## src/rtl/odd_even_pkg.sv

```systemverilog
// Shared types and helpers for the odd/even merge path.
// Latency: n/a (declarations only).
// Backpressure: n/a.
// Contents: turn enum, parity check helper, FIFO depth legality check.
package odd_even_pkg;

  // Which class the output should take next.
  typedef enum logic {
    TURN_EVEN = 1'b0,
    TURN_ODD  = 1'b1
  } turn_e;

  // Smallest legal class FIFO depth.
  localparam int unsigned MIN_DEPTH = 2;

  // A word belongs to the odd class exactly when its LSB is set.
  function automatic logic parity_ok(input logic lsb, input logic is_odd_class);
    return lsb == is_odd_class;
  endfunction

  // Depth must be a power of two so the pointers can wrap naturally.
  function automatic bit depth_legal(input int unsigned depth);
    return (depth >= MIN_DEPTH) && ((depth & (depth - 1)) == 0);
  endfunction

endpackage

```

## src/rtl/merge_fifo.sv

```systemverilog
// Per-class buffer: synchronous-write FIFO with a combinational head word.
// Latency: a word pushed at edge N is visible on dout after edge N.
// Backpressure: full is registered; pushes while full and pops while empty are ignored.
// Ports: clk, reset (async active-low), push/din, pop/dout, full, empty.
module merge_fifo
  import odd_even_pkg::*;
#(
  parameter int WIDTH = 32,
  parameter int DEPTH = 4
) (
  input  logic             clk,
  input  logic             reset,
  input  logic             push,
  input  logic             pop,
  input  logic [WIDTH-1:0] din,
  output logic [WIDTH-1:0] dout,
  output logic             full,
  output logic             empty
);

  localparam int AW = $clog2(DEPTH);
  localparam int CW = AW + 1;

  if (!depth_legal(DEPTH)) begin : g_bad_depth
    $error("merge_fifo: DEPTH must be a power of two and at least 2");
  end

  logic [WIDTH-1:0] mem_q [DEPTH];
  logic [AW-1:0]    wr_ptr_q;
  logic [AW-1:0]    rd_ptr_q;
  logic [CW-1:0]    cnt_q;
  logic             do_push;
  logic             do_pop;

  assign full    = (cnt_q == CW'(DEPTH));
  assign empty   = (cnt_q == '0);
  assign do_push = push && !full;
  assign do_pop  = pop && !empty;
  assign dout    = mem_q[rd_ptr_q];

  // Storage carries no reset; only the pointers and count define validity.
  always_ff @(posedge clk) begin
    if (do_push) begin
      mem_q[wr_ptr_q] <= din;
    end
  end

  // Pointers are exactly log2(DEPTH) bits, so the increment wraps modulo DEPTH.
  always_ff @(posedge clk or negedge reset) begin
    if (!reset) begin
      wr_ptr_q <= '0;
      rd_ptr_q <= '0;
      cnt_q    <= '0;
    end else begin
      if (do_push) wr_ptr_q <= wr_ptr_q + AW'(1);
      if (do_pop)  rd_ptr_q <= rd_ptr_q + AW'(1);
      case ({do_push, do_pop})
        2'b10:   cnt_q <= cnt_q + CW'(1);
        2'b01:   cnt_q <= cnt_q - CW'(1);
        default: cnt_q <= cnt_q;
      endcase
    end
  end

endmodule

```

## src/rtl/odd_even_merge.sv

```systemverilog
// Merges parity-split odd/even streams into one alternating, registered output stream.
// Latency: input handshake at edge N can be presented on out_* after edge N+1.
// Backpressure: per-class ready = enable && !full; output holds while out_valid && !out_ready.
// Ports: clk, reset (async active-low), enable, strict, odd_*/even_* inputs with ready,
//        out_valid/out_ready/out_data/out_is_odd, parity_err (one-cycle pulse on dropped word).
module odd_even_merge
  import odd_even_pkg::*;
#(
  parameter int WIDTH = 32,
  parameter int DEPTH = 4
) (
  input  logic             clk,
  input  logic             reset,
  input  logic             enable,
  input  logic             strict,
  input  logic             odd_valid,
  output logic             odd_ready,
  input  logic [WIDTH-1:0] odd_in,
  input  logic             even_valid,
  output logic             even_ready,
  input  logic [WIDTH-1:0] even_in,
  output logic             out_valid,
  input  logic             out_ready,
  output logic [WIDTH-1:0] out_data,
  output logic             out_is_odd,
  output logic             parity_err
);

  logic             odd_full, odd_empty, even_full, even_empty;
  logic [WIDTH-1:0] odd_dout, even_dout;
  logic             odd_hs, even_hs;
  logic             odd_push, even_push;
  logic             pop_odd, pop_even;
  logic             load;

  turn_e            turn_q, turn_d;
  logic             out_valid_q, out_valid_d;
  logic [WIDTH-1:0] out_data_q, out_data_d;
  logic             out_is_odd_q, out_is_odd_d;
  logic             parity_err_q, parity_err_d;

  // Ready comes only from registered occupancy, so a same-cycle pop never reopens a full FIFO.
  assign odd_ready  = enable && !odd_full;
  assign even_ready = enable && !even_full;

  assign odd_hs    = odd_valid && odd_ready;
  assign even_hs   = even_valid && even_ready;
  assign odd_push  = odd_hs && parity_ok(odd_in[0], 1'b1);
  assign even_push = even_hs && parity_ok(even_in[0], 1'b0);

  assign load = enable && (!out_valid_q || out_ready);

  merge_fifo #(.WIDTH(WIDTH), .DEPTH(DEPTH)) u_odd_fifo (
    .clk   (clk),
    .reset (reset),
    .push  (odd_push),
    .pop   (pop_odd),
    .din   (odd_in),
    .dout  (odd_dout),
    .full  (odd_full),
    .empty (odd_empty)
  );

  merge_fifo #(.WIDTH(WIDTH), .DEPTH(DEPTH)) u_even_fifo (
    .clk   (clk),
    .reset (reset),
    .push  (even_push),
    .pop   (pop_even),
    .din   (even_in),
    .dout  (even_dout),
    .full  (even_full),
    .empty (even_empty)
  );

  always_comb begin
    pop_odd      = 1'b0;
    pop_even     = 1'b0;
    turn_d       = turn_q;
    out_valid_d  = out_valid_q;
    out_data_d   = out_data_q;
    out_is_odd_d = out_is_odd_q;

    // Turn class first; in non-strict mode the other class fills an empty turn.
    if (load) begin
      if (turn_q == TURN_ODD) begin
        if (!odd_empty)                 pop_odd  = 1'b1;
        else if (!strict && !even_empty) pop_even = 1'b1;
      end else begin
        if (!even_empty)                pop_even = 1'b1;
        else if (!strict && !odd_empty)  pop_odd  = 1'b1;
      end
    end

    if (pop_odd || pop_even) begin
      out_valid_d  = 1'b1;
      out_is_odd_d = pop_odd;
      out_data_d   = pop_odd ? odd_dout : even_dout;
      turn_d       = pop_odd ? TURN_EVEN : TURN_ODD;
    end else if (out_valid_q && out_ready) begin
      // Consumed with nothing to replace it; also lets a handshake finish while disabled.
      out_valid_d = 1'b0;
    end

    parity_err_d = (odd_hs && !parity_ok(odd_in[0], 1'b1)) ||
                   (even_hs && !parity_ok(even_in[0], 1'b0));
  end

  always_ff @(posedge clk or negedge reset) begin
    if (!reset) begin
      turn_q       <= TURN_ODD;
      out_valid_q  <= 1'b0;
      out_data_q   <= '0;
      out_is_odd_q <= 1'b0;
      parity_err_q <= 1'b0;
    end else begin
      turn_q       <= turn_d;
      out_valid_q  <= out_valid_d;
      out_data_q   <= out_data_d;
      out_is_odd_q <= out_is_odd_d;
      parity_err_q <= parity_err_d;
    end
  end

  assign out_valid  = out_valid_q;
  assign out_data   = out_data_q;
  assign out_is_odd = out_is_odd_q;
  assign parity_err = parity_err_q;

endmodule
```

## config.mk

```make
export PLATFORM = ihp-sg13g2
export DESIGN_NAME = odd_even_merge
export DESIGN_NICKNAME = d
export VERILOG_FILES = /design/src/rtl/odd_even_pkg.sv /design/src/rtl/merge_fifo.sv /design/src/rtl/odd_even_merge.sv
export SDC_FILE = /design/constraint.sdc
export NUM_CORES = 1
export LEC_CHECK = 0
export BUFFER_PORTS_ARGS = -buffer_cell sg13g2_buf_2
export CAP_MARGIN = 20
export CORE_AREA = 18 18 334 337
export DETAILED_ROUTE_END_ITERATION = 10
export DIE_AREA = 0 0 352 355
export GPL_TIMING_DRIVEN = 0
export PLACE_DENSITY = 0.45
export SKIP_CTS_REPAIR_TIMING = 1
export SLEW_MARGIN = 20
export SYNTH_ARGS = -nofsm -noshare
export SYNTH_HDL_FRONTEND = slang
export SYNTH_SLANG_ARGS = --single-unit
```

## constraint.sdc

```tcl
create_clock -name clk -period 1.7 [get_ports clk]
set_input_delay 0.17 -clock clk [delete_from_list [all_inputs] [get_ports clk]]
set_output_delay 0.17 -clock clk [all_outputs]
set_load 0.01 [all_outputs]
```

==> flow_summary_export.csv, run 1 <==
group,metric,value,unit
power_and_ir_drop,power_density,967.8,mW/mm²
power_and_ir_drop,vdd_drop_max,8.981,mV
min_path,min_path_type,"input port to flop",
timing,fin_ws,0.1047,ns
worst_setup_path,rrSetupSlack,0.10,ns
routing,dr.pass1.iters,4,
timing,setup_viol,0,
synth,synth-seq-cells,306,
worst_setup_path,end_kind,"flop",
layout,nets,1435,
placed_design,dp_hpwl,37480,µm
placed_design,dpl.cell_count,1310,
clocking,cts_tree,"done",
routing,drc_errors,0,
placed_design,gp_congestion,0.4854,
placed_design,preCtsSetupSlack,-0.2991,ns
timing,max_clock_freq,0.6268,GHz
floorplan,start_util,0.2473,
floorplan,core_area,0.1001,mm²
grt,grt_max_degree,9,
floorplan,ioPinCount,108,
floorplan,die_y,355,µm
worst_setup_path,crit_family,"buffers and inverters",
worst_setup_path,cp.arrival,1.72,ns
synth,yosysUniqueCellTypes,31,
clocking,clk_path_buf_depth,3,
worst_setup_path,crit_path_max_incr_delay,0.41,ns
worst_setup_path,crit_buf_inv,4,
flow_run,maxCapViolCount,0,
worst_setup_path,crit_top_cell,"buf_2",
grt,grt_pass1_wl,71810,µm
synth,yosysWarnings,1,
synth,netlist_area,0.02476,mm²
worst_setup_path,slowest_stage,"buf_1",
layout,area_growth,22.62,%
timing,relSlewSlack,0.8104,
layout,antenna_cells,0,
timing,fin_hold_ws,0.07181,ns
timing,hold_viol,0,
synth,synth_top_flop_cell,"dfrbpq_1",
min_path,hold_start,"odd_in[0]",
run_status,status,"finished, final reports clean",
floorplan,die_area,0.1250,mm²
worst_setup_path,r2r_start,"u_odd_fifo.rd_ptr_q[0]",
worst_setup_path,cp.required,1.82,ns
routing,route.metal3.wl,26370,µm
clocking,h-tree-depth,3,
floorplan,n_tap_cell,0,
clocking,cts-root-buf,"buf_16",
routing,antenna_left,0,
timing,fin_crit,1.595,ns
timing,fin_skew,0.007193,ns
routing,wl,49270,µm
floorplan,die_x,352,µm
timing,worstMarginPinSlew,0.4754,ns
placed_design,io_buffers,107,
synth,yosysSeqAreaShare,0.6053,
timing,rsz0062_at_grt,"false",
timing,timing.final.crit_share,0.9384,
worst_setup_path,critPathLaunch,"u_odd_fifo.rd_ptr_q[0]",
timing,drv_fanout,0,
routing,viasPerCell,5.655,
floorplan,row_count,84,
grt,grt_pass1_vias,9041,
layout,layout-drive-gt1-share,0.1804,
clocking,clock_latency,0.27,ns
routing,routed-wl-metal4,180,µm
routing,vias,7714,
synth,synthCells,892,
grt,antenna_found_initial,0,
routing,drtIter0Drc,235,
worst_setup_path,cp_max_fo,8,
timing,slew_violations,0,
grt,track_usage,0.05176,
layout,final_cells,1364,
grt,grt_overflow,0,
routing,wl_per_cell,36.12,µm
worst_setup_path,start_kind,"flop",
synth,syn_avg_cell_area,27.76,µm²
clocking,cts_buffers,48,
power_and_ir_drop,p_leak,4573,nW
clocking,clk_pin_slew_worst_paths,0.03,ns
routing,wl_metal2,22720,µm
worst_setup_path,path_cells,"buf_2 -> buf_2 -> buf_1 -> mux4_1 -> inv_1 -> a221oi_1",
clocking,cts_sinks,306,
worst_setup_path,critical_path_class,"flop to flop",
==> cells in the mapped netlist, types with 7 or more instances <==
| library cell | n | share of area |
|---|---|---|
| a221oi_1 | 31 | 0.018 |
| buf_1 | 13 | 0.0038 |
| buf_2 | 23 | 0.0084 |
| buf_4 | 13 | 0.0076 |
| buf_8 | 18 | 0.017 |
| dfrbpq_1 | 306 | 0.61 |
| inv_1 | 65 | 0.014 |
| mux2_1 | 252 | 0.18 |
| mux4_1 | 64 | 0.098 |
| nand2_1 | 7 | 0.0021 |
| nand2b_1 | 9 | 0.0033 |
| nor2_1 | 31 | 0.0091 |
| xnor2_1 | 11 | 0.0064 |
==> stage by stage <==
stage	util	instance area, µm²	total power (W)	setup TNS [ns]
after global routing	0.3033	30370	0.03080	0
after detailed placement	0.2796	27990	0.02312	-22.59
after CTS	0.3022	30260	0.02971	-7.231
after global placement	0.2755	27590	0.02288	0
after floorplan	-	26620	0.02068	0
final	0.3033	30370	0.02939	0
==> per-layer routing <==
layer   part of all wire   GRT usage
Metal4            0.0037  0.00009979
Metal2              0.46      0.1049
Metal3              0.54      0.1017
Metal5                 0           0
==> cells in the final DEF (no fill, tap or decap), types with 3 or more instances in the layout <==
master	netlist	final
nor2_2	4	4
mux4_1	64	64
buf_8	18	20
xnor2_1	11	11
xor2_1	5	5
nand2b_1	9	9
mux2_1	252	252
nor2b_1	3	3
nand3_1	5	5
a21oi_1	3	3
nor2_1	31	31
inv_1	65	65
dfrbpq_1	306	306
o21ai_1	5	5
buf_16	0	50
buf_4	13	13
and2_1	4	4
a221oi_1	31	31
or2_1	5	5
buf_1	13	47
nand3b_1	3	3
tiehi	1	256
nand2_1	7	7
buf_2	23	154
==> final cells by class <==
type,instances,area (µm²)
Multi-Input combinational cell,452,8490
Tie cell,256,1858
Inverter,66,361.1
Clock buffer,50,2268
Buffer,67,916.3
Fill cell,6393,69770
Sequential cell,306,14990
Timing Repair Buffer,167,1482
==> power breakdown <==
part	total, W	switching (W)	internal, W
sequential	0.0156	0.00110	0.0145
combinational	0.00727	0.00294	0.00433
clock	0.00651	0.00222	0.00428
==> sequential cells by signal, indices dropped and copies added, names as in the netlist, 2 cells and up <==
| signal | flops |
|---|---|
| u_odd_fifo.wr_ptr_q | 2 |
| u_even_fifo.mem_q | 128 |
| u_odd_fifo.mem_q | 128 |
| out_data | 32 |
| u_even_fifo.cnt_q | 3 |
| u_odd_fifo.cnt_q | 3 |
| u_even_fifo.wr_ptr_q | 2 |
| u_even_fifo.rd_ptr_q | 2 |
| u_odd_fifo.rd_ptr_q | 2 |
==> path summary, 6_finish.rpt <==
kind	endpoint	depth (start not counted)
min in group asynchronous	out_data[22]	3
max in group asynchronous	out_data[6]	4
worst max-delay path	out_data[14]	6
worst min register to register	u_even_fifo.mem_q[3][0]	1
worst min-delay path	parity_err	2
worst max register to register	out_data[14]	6
==> kinds of logic (layout without fill, tap and decap cells) <==
logic type	count (synthesis)	in the layout	share of synthesized area
buffers and inverters	133	350	0.05158
AO/OA/AOI/OAI	43	43	0.02315
flip-flops	306	306	0.6053
multiplexers	316	316	0.2831
AND/OR/NAND/NOR	77	77	0.02718
XOR/XNOR	16	16	0.009378
other	1	256	0.0002931
Note: power is estimated with default switching activity, not from simulation.
==> inputs of run 2 (changes only) <==
--- a/config.mk
+++ b/config.mk
@@ -5,11 +5,12 @@
 export SDC_FILE = /design/constraint.sdc
 export NUM_CORES = 1
 export LEC_CHECK = 0
+export ABC_AREA = 1
 export BUFFER_PORTS_ARGS = -buffer_cell sg13g2_buf_2
 export CAP_MARGIN = 20
-export CORE_AREA = 18 18 334 337
+export CORE_AREA = 18 18 394 303
 export DETAILED_ROUTE_END_ITERATION = 10
-export DIE_AREA = 0 0 352 355
+export DIE_AREA = 0 0 412 321
 export GPL_TIMING_DRIVEN = 0
 export PLACE_DENSITY = 0.45
 export SKIP_CTS_REPAIR_TIMING = 1
==> constraint.sdc (replaced) <==
create_clock -name clk -period 1.92 [get_ports clk]
set_input_delay 0.192 -clock clk [delete_from_list [all_inputs] [get_ports clk]]
set_output_delay 0.192 -clock clk [all_outputs]
set_load 0.01 [all_outputs]
==> run 2 against run 1 <==
  * Clock skew increased by 0.00059 ns
  * Largest cell class unchanged
  * Sequential power decreased by 11%
  * Design area increased by 6.2%
  * Largest power group unchanged
  * Highest routed layer is now Metal5
  * Critical endpoint is now out_data[13]
  * Clock power decreased by 11%
==> flow_summary_export.csv, run 2 <==
group,metric,value,unit
power_and_ir_drop,power_density,817.6,mW/mm²
layout,antenna_cells,0,
min_path,hold_path_depth,2,
timing,timing.final.crit_share,0.9195,
clocking,cts_buffers,48,
worst_setup_path,crit_top_cell,"buf_2",
power_and_ir_drop,p_sw_frac,0.2750,
layout,nets,2202,
min_path,hold_path_end,"out_valid",
worst_setup_path,crit_buf_inv,6,
layout,utilization,0.3030,
synth,synth_area_leaders,"dfrbpq_1 57%, o21ai_1 12%, nand2_1 9.6%",
floorplan,die_area,0.1323,mm²
worst_setup_path,end_kind,"flop",
routing,wl,69500,µm
worst_setup_path,cp.required,2.06,ns
timing,hold_viol,0,
placed_design,dpl-instance-area,0.02996,mm²
floorplan,n_tap_cell,0,
floorplan,die_y,321,µm
worst_setup_path,cp.arrival,1.91,ns
power_and_ir_drop,vdd_drop_max,16.81,mV
floorplan,row_count,75,
grt,grt_max_degree,9,
worst_setup_path,slowest_stage,"buf_2",
routing,dr.pass1.iters,5,
worst_setup_path,rrSetupSlack,0.15,ns
placed_design,io_buffers,106,
synth,yosysTopAreaCell,"dfrbpq_1",
synth,synth-simple-area-share,0.1439,
synth,yosysUniqueCellTypes,29,
floorplan,ioPinCount,108,
grt,grt_pass1_wl,99760,µm
routing,drc_errors,0,
grt,grt_overflow,0,
power_and_ir_drop,p_int,0.01911,W
min_path,min_path_type,"input port to flop",
synth,yosysWarnings,1,
clocking,cts_tree,"done",
routing,wl_per_cell,32.61,µm
synth,yosys-top-cells-count,"350 x o21ai_1, 349 x nand2_1, 306 x dfrbpq_1",
layout,layout_common_cells,"350 x o21ai_1, 349 x nand2_1, 306 x dfrbpq_1",
synth,synth_comb_area_leader,"compound AO/OA/AOI/OAI gates",
grt,grt_pass1_vias,12520,
placed_design,dp_hpwl,55740,µm
routing,vias,11720,
clocking,cts_sinks,306,
synth,syn_avg_cell_area,16.39,µm²
timing,relSlewSlack,0.8464,
clocking,clk_pin_slew_worst_paths,0.03,ns
layout,area_growth,22.50,%
timing,fin_crit,1.766,ns
routing,drtIter0Drc,454,
layout,layout-drive-gt1-share,0.1309,
layout,mostFrequentLayoutCell,"o21ai_1",
timing,slew_violations,0,
synth,netlist_area,0.02632,mm²
synth,yosysSeqAreaShare,0.5696,
grt,track_usage,0.06782,
worst_setup_path,r2r_end,"out_data[13]",
synth,synth_compound_area_frac,0.1750,
timing,fin_tns_setup,0,ns
synth,synth-seq-cells,306,
flow_run,maxCapViolCount,0,
power_and_ir_drop,clockPowerShare,0.220,
clocking,cts-root-buf,"buf_16",
timing,rsz0062_at_grt,"false",
power_and_ir_drop,comb_power_share,0.254,
synth,yosysMostFrequentCell,"o21ai_1",
clocking,clock_latency,0.28,ns
run_status,status,"finished, final reports clean",
timing,setup_viol,0,
worst_setup_path,critical_path_class,"flop to flop",
power_and_ir_drop,p_seq_frac,0.526,
power_and_ir_drop,p_leak,4786,nW
worst_setup_path,r2r_start,"u_even_fifo.rd_ptr_q[0]",
synth,synthCells,1606,
layout,n_fill_cell,7193,
timing,worstMarginPinSlew,0.3852,ns
clocking,clk_path_buf_depth,3,
worst_setup_path,reg2reg_depth,9,
synth,muxShareOfSynthArea,0.009651,
worst_setup_path,cp_max_fo,8,
floorplan,core_area,0.1064,mm²
worst_setup_path,start_kind,"flop",
synth,synth_top_area_frac,0.5696,
layout,postLayoutCellArea,0.03224,mm²
synth,synth_xor_area_frac,0.006066,
floorplan,start_util,0.2473,
timing,drv_fanout,0,
routing,antenna_left,0,
timing,fin_skew,0.007779,ns
min_path,hold_start,"out_ready",
clocking,h-tree-depth,3,
synth,synth_top_flop_cell,"dfrbpq_1",
worst_setup_path,path_cells,"buf_2 -> buf_2 -> buf_2 -> buf_2 -> buf_2 -> buf_2 -> mux2_1 -> a21oi_1 -> a21oi_1",
grt,antenna_found_initial,0,
floorplan,die_x,412,µm
power_and_ir_drop,p_switching,0.007249,W
worst_setup_path,crit_path_max_incr_delay,0.22,ns
placed_design,gp_congestion,0.4678,
worst_setup_path,crit_family,"buffers and inverters",
routing,viasPerCell,5.501,
timing,max_clock_freq,0.5664,GHz
## run 2: cell count changes in the layout (fill, tap and decap cells not counted), sizes merged, moves of 6 or more
cell    previous run  this run
a21o               0         6
a21oi              5       147
a221oi            31         0
buf              284       378
inv               66       183
mux2             252        14
mux4              64         0
nand2              8       378
nand3              5        37
nand3b             3        12
nor2              35        24
nor2b              3        11
nor3               1        10
o21ai              5       350
## run 2: final cells by class
type | count | area (µm²) | area share
Inverter | 183 | 1002 | 0.03106
Sequential cell | 306 | 14990 | 0.4649
Tie cell | 256 | 1858 | 0.05763
Clock buffer | 50 | 2268 | 0.07034
Multi-Input combinational cell | 1008 | 8807 | 0.2732
Timing Repair Buffer | 220 | 1804 | 0.05594
Buffer | 108 | 1513 | 0.04693
## run 2: worst reg2reg max path: stages, from the launching register on
cell      delay (ns)
dfrbpq_1        0.18
buf_2           0.11
buf_2           0.17
buf_2           0.20
buf_2           0.22
buf_2           0.17
buf_2           0.17
mux2_1          0.19
a21oi_1         0.13
a21oi_1         0.10
## run 2: routing by layer
| metal | wire length, µm | up-vias | track usage |
|---|---|---|---|
| Metal1 | - | 6252 | - |
| Metal4 | 780 | 2 | 0 |
| Metal5 | 19 | - | 0 |
| Metal3 | 34790 | 130 | 0.1260 |
| Metal2 | 33910 | 5338 | 0.1468 |
## run 2: stage by stage
step	power (W)	hold WS (ns)	instances	worst slack (ns)
global placement	0.02016	0.2609	1967	0.3727
global route	0.02776	0.03151	2131	0.002643
CTS	0.02651	0.03039	2131	-0.1935
detailed placement	0.02067	0.2653	2081	-0.1817
finish	0.02636	0.08547	2131	0.1545
floorplan	0.01775	0.2485	1861	0.8496
## run 2: worst max-delay path by stage
stage,start,to,cells after the start
after floorplan,u_even_fifo.cnt_q[0],u_even_fifo.mem_q[3][9],9
after CTS,u_even_fifo.rd_ptr_q[0],out_data[13],9
final,u_even_fifo.rd_ptr_q[0],out_data[13],9
after detailed placement,u_even_fifo.rd_ptr_q[0],out_data[13],9
after global routing,u_even_fifo.cnt_q[0],out_data[28],13
after global placement,u_even_fifo.rd_ptr_q[1],out_data[9],7
## run 2: logic make-up after synthesis
logic type,count (synthesis)
AOI/OAI and AO/OA,504
xor gates and xnor gates,11
buffers and inverters,291
DFF,306
muxes,14
other,1
and+or+nand+nor,479
## run 2: power groups by stage
stage / logic (W) / clock network (W) / registers (W)
6_report: 0.00670 / 0.00580 / 0.0139
2_1_floorplan: 0.00413 / 0 / 0.0136
3_3_place_gp: 0.00627 / 0 / 0.0139
4_1_cts: 0.00676 / 0.00587 / 0.0139
3_5_place_dp: 0.00673 / 0 / 0.0139
5_1_grt: 0.00756 / 0.00612 / 0.0141
